--- src/rtl/vibrato_pkg.sv ---
// Shared types for the time-multiplexed vibrato scheduler.
// Per-voice config, LFO state and one-step result bundles.
`timescale 1ns/1ps
package vibrato_pkg;

    localparam int DEPTH_W = 4;
    localparam int SPEED_W = 8;

    typedef struct packed {
        logic               en;
        logic [DEPTH_W-1:0] depth;
        logic [SPEED_W-1:0] speed;
    } vcfg_t;

    typedef struct packed {
        logic [SPEED_W-1:0] div;
        logic               dir;
        logic [DEPTH_W-1:0] val;
    } vstate_t;

    typedef struct packed {
        vstate_t            nxt;
        logic               load_off;
        logic [DEPTH_W-1:0] off;
    } vstep_t;

endpackage

--- src/rtl/vibrato_step_calc.sv ---
// Combinational next-state of one voice's triangle LFO.
// In: cfg, st, off (current offset). Out: res (next state, offset load).
`timescale 1ns/1ps
module vibrato_step_calc
    import vibrato_pkg::*;
(
    input  vcfg_t              cfg,
    input  vstate_t            st,
    input  logic [DEPTH_W-1:0] off,
    output vstep_t             res
);

    always_comb begin
        res     = '0;
        res.nxt = st;
        if (!cfg.en) begin
            // Disabled: clear everything, report only a real change.
            res.nxt      = '0;
            res.load_off = |off;
            res.off      = '0;
        end else if (st.div != cfg.speed) begin
            res.nxt.div = st.div + 1'b1;
        end else begin
            res.nxt.div  = '0;
            res.load_off = 1'b1;
            res.off      = st.val;
            unique case (1'b1)
                (!st.dir && (st.val < cfg.depth)):
                    res.nxt.val = st.val + 1'b1;
                (!st.dir && (st.val >= cfg.depth)):
                    res.nxt.dir = 1'b1;
                (st.dir && (st.val != '0)):
                    res.nxt.val = st.val - 1'b1;
                default:
                    res.nxt.dir = 1'b0;
            endcase
        end
    end

endmodule

--- src/rtl/vibrato_scheduler.sv ---
// Round-robin vibrato engine shared by NUM_VOICES voices.
// Ports: clk, rst (async low), cfg_* write port, vibrato_o, upd_o, upd_voice_o.
`timescale 1ns/1ps
module vibrato_scheduler
    import vibrato_pkg::*;
#(
    parameter int NUM_VOICES = 4,
    parameter int VIDX_W     = 2
) (
    input  logic                    clk,
    input  logic                    rst,
    input  logic                    cfg_we,
    input  logic [VIDX_W-1:0]       cfg_voice,
    input  logic                    cfg_enable,
    input  logic [DEPTH_W-1:0]      cfg_depth,
    input  logic [SPEED_W-1:0]      cfg_speed,
    output logic [4*NUM_VOICES-1:0] vibrato_o,
    output logic                    upd_o,
    output logic [VIDX_W-1:0]       upd_voice_o
);

    logic [VIDX_W-1:0]  slot;
    vcfg_t              cfg_q [NUM_VOICES];
    vstate_t            st_q  [NUM_VOICES];
    logic [DEPTH_W-1:0] off_q [NUM_VOICES];
    vstep_t             res;
    vcfg_t              wr_cfg;
    logic               collide;

    assign wr_cfg  = '{en: cfg_enable, depth: cfg_depth, speed: cfg_speed};
    assign collide = cfg_we && (cfg_voice == slot);

    vibrato_step_calc u_calc (
        .cfg (cfg_q[slot]),
        .st  (st_q[slot]),
        .off (off_q[slot]),
        .res (res)
    );

    always_ff @(posedge clk or negedge rst) begin
        if (!rst) begin
            slot        <= '0;
            upd_o       <= 1'b0;
            upd_voice_o <= '0;
            for (int i = 0; i < NUM_VOICES; i++) begin
                cfg_q[i] <= '0;
                st_q[i]  <= '0;
                off_q[i] <= '0;
            end
        end else begin
            // Power-of-two voice count: natural wrap.
            slot  <= slot + 1'b1;
            upd_o <= 1'b0;
            // A write to the visited voice discards its step.
            if (!collide) begin
                st_q[slot] <= res.nxt;
                if (res.load_off) begin
                    off_q[slot] <= res.off;
                    upd_o       <= 1'b1;
                    upd_voice_o <= slot;
                end
            end
            if (cfg_we) begin
                cfg_q[cfg_voice] <= wr_cfg;
                st_q[cfg_voice]  <= '0;
            end
        end
    end

    for (genvar v = 0; v < NUM_VOICES; v++) begin : g_pack
        assign vibrato_o[4*v +: 4] = off_q[v];
    end

endmodule

--- config.mk ---
export PLATFORM = asap7
export DESIGN_NAME = vibrato_scheduler
export DESIGN_NICKNAME = d
export VERILOG_FILES = /design/src/rtl/vibrato_pkg.sv /design/src/rtl/vibrato_step_calc.sv /design/src/rtl/vibrato_scheduler.sv
export SDC_FILE = /design/constraint.sdc
export NUM_CORES = 1
export LEC_CHECK = 0
export ABC_AREA = 1
export BUFFER_PORTS_ARGS = -buffer_cell BUFx2_ASAP7_75t_R
export CAP_MARGIN = 20
export CORE_MARGIN = 1
export CORE_UTILIZATION = 46
export CORNER = TC
export CTS_BUF_LIST = BUFx8_ASAP7_75t_R
export CTS_CLUSTER_DIAMETER = 30
export DETAILED_ROUTE_END_ITERATION = 12
export PLACE_DENSITY_LB_ADDON = 0.2
export SLEW_MARGIN = 20
export SYNTH_ARGS = -nofsm -noshare
export SYNTH_HDL_FRONTEND = slang
export SYNTH_SLANG_ARGS = --single-unit
--- constraint.sdc ---
# times in ps, capacitances in fF
create_clock -name clk -period 410 [get_ports clk]
set_clock_uncertainty 5 [all_clocks]
set_input_delay 61.5 -clock clk [delete_from_list [all_inputs] [get_ports clk]]
set_output_delay 61.5 -clock clk [all_outputs]
set_load 10 [all_outputs]
==> impl_metrics.ini, run 1 <==
[clock_network]
clk_pin_slew_ps = 17
clk_latency_ps = 64
cts_tree = done
clock-sinks = 125
cts.path.max_buffers = 2
clockRootBuffer = BUFx8
htree_levels = 4
cts_buffers = 17

[grt]
grt_overflow_total = 0
grt_max_degree = 60
m4_usage_pct = 2.335
grt_most_used_layer = M2
globalRoutem2Util_pct = 24.43
grt_pass1_wl_microns = 3661
global_route.usage.m3_pct = 18.51
first_global_vias = 6933
grt_usage_pct = 9.537

[layout]
seq_area_sq_um = 47.39
multi_input_comb_area_sq_um = 55.20
fin_nets = 1023
synthToLayoutAreaGrowth_pct = 20.99
final_area_sq_um = 131.9
layout-drive-gt1-share_pct = 22.79
n_fill_cell = 1241
final_core_util_pct = 56.90
antenna_cells = 0

[routing]
detail-route-antenna-nets = 0
via_per_inst = 6.732
drtIter0Drc = 138
drcViolationCount = 0
num_vias = 7607
drtPass1Iterations = 3
wl_per_cell_microns = 2.044
totalWireLength_microns = 2310

[logic_synthesis]
synth_common_cells = 159 x NOR2x1, 125 x DFFASRHQNx1, 104 x AO21x1, 72 x OAI21x1, 68 x INVx1
ys_types = 34
synthArstFlopShare_pct = 100.0
ys.flop_type = DFFASRHQNx1
yosysMostFrequentCell = NOR2x1
synth.largest_area_cell = DFFASRHQNx1
yosys_warnings = 1
yosysSeqAreaShare_pct = 43.46
avgSynthCellArea_sq_um = 0.1420
synth_top_area_share_pct = 43.46
synth_seq_cells = 125
synthCells = 768
synth_area_sq_um = 109.0
netlist_top_cells_area = DFFASRHQNx1 43%, NOR2x1 13%, AO21x1 8.3%

[placement]
place_area_sq_um = 124.6
portBuffers = 36
place_hpwl_microns = 1610
gp_congestion = 0.5714

[floorplan]
chipHeight_microns = 17.40
initial_core_util_pct = 47.03
die_area_sq_um = 302.6
die_w_microns = 17.40
io_pins = 37
core_sq_um = 231.9
num_rows = 56

[sta]
drv_slew = 0
min_period_ps = 405.9
max_freq_mhz = 2464
holdWs_ps = 8.518
worst_slew_pin_slew_ps = 179.9
finalHoldViolations = 0
grt_setup_unrepaired = true
min_period_over_period_pct = 98.99
tns_ps = 0
setup_violations = 0
slew_headroom_pct = 43.77

[setup_path]
ff2ff_path_depth = 14
cp.buffers_inverters = 3
cp-startpoint = slot[0]
criticalPathCategory = register to register
cp_cell_sequence = BUFx6f > INVx4 > NAND2x2 > NOR2x1 > NOR2x1 > NAND2x2 > XOR2x2 > NOR2x1 > NAND2x1 > NOR2x2 > NOR2x1 > INVx2 > OR3x2 > AOI21x1
cp_top_family = simple AND/OR/NAND/NOR gates
crit_arrival_ps = 443
crit_slowest_cell = DFFASRHQNx1
reg2reg_from = slot[0]
critical_path.max_stage_delay_ps = 67
r2r_setup_slack_ps = 4
critPathMaxFanout = 6
worstReg2RegEnd = st_q[50]
cp-end-kind = register
required_ps = 447
cp_common_cell = NOR2x1
startpoint_type = register

[status]
status = complete, no violations

[job]
max-cap-violations = 0

[hold_path]
hp-class = input port to async pin

[power_and_ir_drop]
p_sw_share_pct = 36.55
internal-power_mw = 0.5758
vdd_ir_drop_max_v = 0.002382
pwr-share-comb_pct = 25.6
netSwitchingPower_mw = 0.3317
power.density_mw_per_mm2 = 6879
p_clk_share_pct = 36.9
p_seq_share_pct = 37.6
leakage_nw = 103.5
## state kept, by name, summed over array words and instances, names as in the netlist
signal       cells
upd_voice_o      2
cfg_q           52
vibrato_o       16
st_q            52
upd_o            1
slot             2
## how the worst max path moves through the flow
stage | endpoint | cells past startpoint
CTS | st_q[26] | 16
floorplan | vibrato_o[7] | 13
global route | st_q[24] | 14
detailed placement | st_q[50] | 13
global placement | st_q[20] | 13
finish | st_q[50] | 14
## per-stage QoR
stage	worst slack [ps]	std cells	power, mW
6_report	4.137	1130	0.9076
5_1_grt	-9.602	1130	0.9360
4_1_cts	-0.1473	1117	0.9069
3_5_place_dp	-13.32	1082	0.5740
3_3_place_gp	-7.059	1082	0.5729
2_1_floorplan	-7.532	892	0.5268
## power by group through the flow
stage | Sequential, mW | Clock, mW | Combinational, mW
detailed placement | 0.347 | 0 | 0.227
finish | 0.341 | 0.335 | 0.232
global placement | 0.347 | 0 | 0.226
floorplan | 0.343 | 0 | 0.183
global route | 0.344 | 0.349 | 0.244
CTS | 0.341 | 0.337 | 0.228
## layout by cell type (no fill, tap or decap), types with 2 or more instances in the layout
cell / instances
XOR2x2: 13
NOR2x1: 155
OAI21x1: 72
BUFx8: 18
INVx2: 6
INVx4: 5
BUFx2: 35
INVx5: 3
NOR2x2: 11
XNOR2x1: 7
OR4x1: 4
AND3x1: 6
AOI21x1: 64
AND2x2: 7
NAND2x1: 36
AO22x1: 2
NAND2x2: 18
DFFASRHQNx1: 125
AO21x1: 104
AOI22x1: 13
INVx1: 67
OR3x2: 6
OR2x2: 4
BUFx3: 79
BUFx12f: 4
INVx6: 4
BUFx6f: 11
TIEHIx1: 125
## layer usage
layer / part of all wire [%] / wire, microns / vias up
M5: 1.1 / 25 / 0
M7: 0 / 0 / -
M1: - / - / 2840
M4: 9.6 / 222 / 26
M3: 48 / 1120 / 402
M2: 41 / 941 / 4339
M6: 0 / 0 / 0
## kinds of logic after synthesis
| kind of cell | after synthesis | share of synthesized area, % |
|---|---|---|
| compound gates | 259 | 25.44 |
| simple gates | 250 | 21.25 |
| flops | 125 | 43.46 |
| buf+inv | 111 | 6.498 |
| xor+xnor | 21 | 3.196 |
| fa+ha+maj | 1 | 0.1203 |
| other cells | 1 | 0.04011 |
## area by class of cell
| cell class | count | area share, % |
|---|---|---|
| Clock buffer | 18 | 2.387 |
| Clock inverter | 14 | 1.194 |
| Inverter | 73 | 2.553 |
| Multi-Input combinational cell | 531 | 41.84 |
| Sequential cell | 125 | 35.92 |
| Tap cell | 112 | 2.475 |
| Tie cell | 125 | 4.144 |
| Timing Repair Buffer | 131 | 9.426 |
| Timing Repair inverter | 1 | 0.06631 |
## what timing repair did
action / 4_1_cts / 5_1_grt
setup buffers: 3 / 12
endpoints found under the hold margin: 0 / 0
pin swaps: 2 / 33
gates resized for setup: 10 / 17
gates cloned: 0 / 1
hold buffers: 0 / 0
endpoints found under the setup margin: 39 / 60
(Power assumes the default switching activity.)
==> inputs of run 2 (changes only) <==
--- a/constraint.sdc
+++ b/constraint.sdc
@@ -4,3 +4,3 @@
 set_input_delay 61.5 -clock clk [delete_from_list [all_inputs] [get_ports clk]]
 set_output_delay 61.5 -clock clk [all_outputs]
-set_load 10 [all_outputs]
+set_load 2 [all_outputs]
==> run 2 against run 1 <==
Against the previous run: die area unchanged; maximum frequency rose by 0.49%; hold slack worse by 1.8 ps; power down 2.4%; via count fell by 1.2%; first-iteration DRC count fell by 5.1%; critical path type unchanged; critical endpoint is now st_q[3].
==> impl_metrics.ini, run 2 (same netlist as run 1, synthesis figures left out) <==
[status]
status = complete, no violations

[sta]
slew_headroom_pct = 57.02
finalHoldViolations = 0
setup_violations = 0
min_period_ps = 403.9
grt_setup_unrepaired = true
worst_slew_pin_slew_ps = 137.5
min_period_over_period_pct = 98.51
max_freq_mhz = 2476
drv_slew = 0
holdWs_ps = 6.758

[clock_network]
clock-sinks = 125
cts_buffers = 17
clk_pin_slew_ps = 17
ctsHoldBuffers = 0
clk_latency_ps = 64
cts_tree = done
htree_levels = 4
cts.path.max_buffers = 2
clockRootBuffer = BUFx8

[layout]
layout-drive-gt1-share_pct = 23.02
fin_nets = 1030
antenna_cells = 0
final_cell_mix = 156 x NOR2x1, 125 x DFFASRHQNx1, 125 x TIEHIx1, 104 x AO21x1, 73 x BUFx3
multi_input_comb_area_sq_um = 55.17
synthToLayoutAreaGrowth_pct = 21.33
seq_area_sq_um = 47.39
final_common_cell = NOR2x1
finalNonFillerCells = 1137
n_fill_cell = 1294

[setup_path]
crit_slowest_cell = DFFASRHQNx1
cp-end-kind = register
startpoint_type = register
ff2ff_path_depth = 14
reg2reg_from = slot[0]
r2r_setup_slack_ps = 6
criticalPathCategory = register to register
cp.buffers_inverters = 5
worstReg2RegEnd = st_q[3]
cp_top_family = buffers and inverters
critPathMaxFanout = 5
cp_cell_sequence = BUFx6f > BUFx3 > NOR2x2 > BUFx6f > BUFx3 > AOI22x1 > AND2x2 > BUFx6f > AOI21x1 > XOR2x2 > AOI21x1 > AND2x2 > OAI21x1 > AOI21x1
required_ps = 448
critical_path.max_stage_delay_ps = 66
crit_arrival_ps = 442
cp-startpoint = slot[0]

[routing]
wl_per_cell_microns = 2.044
drcViolationCount = 0
via_per_inst = 6.608
drtPass1Iterations = 3
detail-route-antenna-nets = 0
num_vias = 7513
drtIter0Drc = 131
totalWireLength_microns = 2324

[power_and_ir_drop]
leakage_nw = 104.4
power.density_mw_per_mm2 = 6697
vdd_ir_drop_max_v = 0.002276

[grt]
grt_max_degree = 61
grt_pass1_wl_microns = 3694
first_global_vias = 6953
grt_usage_pct = 9.749
grt_overflow_total = 0

[job]
max-cap-violations = 0

[placement]
gp_congestion = 0.5723
dp_cells = 1095
portBuffers = 36
place_hpwl_microns = 1621

[floorplan]
die_area_sq_um = 302.6
initial_core_util_pct = 47.03
die_w_microns = 17.40
io_pins = 37
num_rows = 56
core_sq_um = 231.9
chipHeight_microns = 17.40

[hold_path]
hp-class = input port to async pin
run 2: changes by cell type in the layout (fill, tap and decap cells not counted), sizes merged:
| cell | delta |
|---|---|
| BUF | +7 |
| CKINVDC | -1 |
| NOR2 | +1 |
run 2: what timing repair did:
item	in CTS	in global routing
gates resized for setup	13	8
endpoints found under the setup margin	47	58
hold endpoints to repair	0	0
setup buffers	8	2
cloned	1	0
pin swaps	23	32
run 2: how the worst max path moves through the flow:
stage                    end  cells past startpoint
2_1_floorplan   vibrato_o[4]                     13
3_3_place_gp        st_q[19]                     15
3_5_place_dp        st_q[24]                     15
4_1_cts         vibrato_o[9]                     16
5_1_grt        vibrato_o[10]                     17
6_report             st_q[3]                     14
run 2: power by group:
part | switching [mW] | internal, mW
combinational | 0.122 | 0.104
clock | 0.155 | 0.163
sequential | 0.0327 | 0.309
total | 0.310 | 0.576
run 2: layer usage:
layer	wire, microns	GRT usage (%)	vias to the layer above	share of wire, %
M7	0	0	-	0
M6	0	0	0	0
M5	29	1.638	0	1.2
M4	223	2.491	31	9.6
M3	1148	19.29	417	49
M2	923	24.31	4210	40
M1	-	-	2855	-
run 2: layout make-up:
type,count,area share (%)
clock inverter,14,0.8706
tap,112,2.469
tie,125,4.133
sequential,125,35.82
timing repair buffer,138,10.08
inverter,73,2.546
clock buffer,18,2.380
multi-input combinational,532,41.70
run 2: through the flow:
stage                     TNS [ps]  cell area, sq um  power [mW]  worst slack, ps  utilization, %
after floorplan             -117.1             114.7      0.5163           -7.464               -
after global placement      -316.1             126.4      0.5698           -10.94           54.52
after detailed placement    -477.3             126.4      0.5712           -13.91           54.52
after CTS                        0             131.7      0.8886           0.7656           56.79
after global routing        -272.1             132.3      0.9146           -8.958           57.05
final                            0             132.3      0.8860            6.101           57.05
==> inputs of run 3 (changes only) <==
BUFFER_PORTS_ARGS = -buffer_cell BUFx3_ASAP7_75t_R   (was -buffer_cell BUFx2_ASAP7_75t_R)
==> run 3 against run 2 <==
Against the previous run: the flow now finishes with violations (negative setup slack); die area is the same; clock power shrank 2%; combinational power shrank 2%; maximum frequency shrank 1.6%; worst setup slack lost 6.4 ps; sequential cell count is the same; wire length shrank 0.43%; power shrank 1.1%; hold slack lost 6.5 ps; cell count shrank 1.1%.
==> impl_metrics.ini, run 3 (same netlist as run 1, synthesis figures left out) <==
[layout]
seq_area_sq_um = 47.39
multi_input_comb_area_sq_um = 55.20
n_fill_cell = 1224
fin_nets = 1017
final_area_sq_um = 131.3
synthToLayoutAreaGrowth_pct = 20.38
antenna_cells = 0
final_common_cell = NOR2x1
final_cell_mix = 160 x NOR2x1, 125 x DFFASRHQNx1, 125 x TIEHIx1, 104 x AO21x1, 100 x BUFx3
layout-drive-gt1-share_pct = 21.74

[routing]
totalWireLength_microns = 2314
via_per_inst = 6.697
num_vias = 7527
wl_per_cell_microns = 2.059
drtPass1Iterations = 4
drtIter0Drc = 117
detail-route-antenna-nets = 0
drcViolationCount = 0

[grt]
first_global_vias = 7080
grt_usage_pct = 9.750
grt_max_degree = 45
grt_pass1_wl_microns = 3711
grt_overflow_total = 0

[setup_path]
cp-end-kind = register
critPathMaxFanout = 6
ff2ff_path_depth = 16
criticalPathCategory = register to register
reg2reg_from = slot[0]
r2r_setup_slack_ps = -0.3
startpoint_type = register
worstReg2RegEnd = vibrato_o[8]
required_ps = 462
crit_arrival_ps = 462

[placement]
portBuffers = 36
place_area_sq_um = 124.8
place_hpwl_microns = 1562
gp_congestion = 0.5733

[floorplan]
io_pins = 37
chipHeight_microns = 17.40
initial_core_util_pct = 47.03
die_w_microns = 17.40
num_rows = 56
die_area_sq_um = 302.6
core_sq_um = 231.9

[power_and_ir_drop]
vdd_ir_drop_max_v = 0.002211
power.density_mw_per_mm2 = 6675
leakage_nw = 103.2
power.total_mw = 0.8762

[clock_network]
cts_tree = done
clockRootBuffer = BUFx8
cts_buffers = 17
clk_latency_ps = 68
clock-sinks = 125
htree_levels = 4
cts.path.max_buffers = 2
clk_pin_slew_ps = 17

[sta]
min_period_over_period_pct = 100.1
min_period_ps = 410.3
setup_slack_ps = -0.2666
drv_slew = 0
worst_slew_pin_slew_ps = 173.1
slew_headroom_pct = 45.91
grt_setup_unrepaired = true
holdWs_ps = 0.2110
finalHoldViolations = 0
max_freq_mhz = 2437
setup_violations = 1

[status]
violations = negative setup slack
status = finished with violations

[hold_path]
hp-class = input port to async pin

[job]
max-cap-violations = 0
## run 3: layout make-up
class	count	share of cell area [%]
clock buffers	17	2.266
clock inverters	15	0.9219
inverters	73	2.566
multi-input cells	533	42.05
flip-flops and latches	125	36.10
well taps	112	2.488
tie cells	125	4.165
repair buffers	124	9.441
## run 3: power breakdown
part	switching, mW	internal [mW]
Combinational	0.121	0.102
Sequential	0.0322	0.309
Clock	0.157	0.156
## run 3: worst max path at each step
stage,start,end,slack (ps),cells past startpoint
5_1_grt,slot[1],st_q[22],-14,13
6_report,slot[0],vibrato_o[8],-0.3,16
4_1_cts,slot[0],st_q[3],0.7,13
3_3_place_gp,slot[0],st_q[11],-7,12
3_5_place_dp,slot[0],st_q[37],-11,12
2_1_floorplan,slot[1],vibrato_o[4],-7,13
## run 3: worst max-delay path, cell delays in order, from the launching register on
cell	delay [ps]
DFFASRHQNx1	65
BUFx6f	29
BUFx6f	20
NAND2x2	20
NOR2x1	18
NOR2x1	19
NAND2x2	14
BUFx3	21
XNOR2x1	23
NAND2x2	15
NOR2x2	13
NAND2x2	17
NOR2x2	16
NOR2x2	22
NOR2x2	32
NAND2x2	29
OAI21x1	13
## run 3: what timing repair did
| item | CTS | global route |
|---|---|---|
| setup buffers | 5 | 10 |
| setup endpoints to repair | 53 | 66 |
| resized for setup | 7 | 13 |
| gates cloned | 2 | 1 |
| hold buffers | 0 | 0 |
| pin swaps | 7 | 28 |
## run 3: routing by layer
metal	wire, microns	share of wire [%]	GRT usage [%]	vias to the layer above
M1	-	-	-	2830
M2	916	40	24.41	4258
M3	1148	50	19.21	401
M4	213	9.2	2.387	38
M5	35	1.5	1.732	0
M6	0	0	0	0
M7	0	0	0	-
## run 3: per-stage QoR
stage,setup WS [ps],util [%],TNS [ps],std cells
3_5_place_dp,-10.63,53.84,-365.0,1075
5_1_grt,-13.70,56.61,-582.4,1124
2_1_floorplan,-7.464,-,-117.1,892
4_1_cts,0.7184,55.99,0,1114
3_3_place_gp,-6.535,53.84,-231.2,1075
6_report,-0.2666,56.61,-0.2666,1124
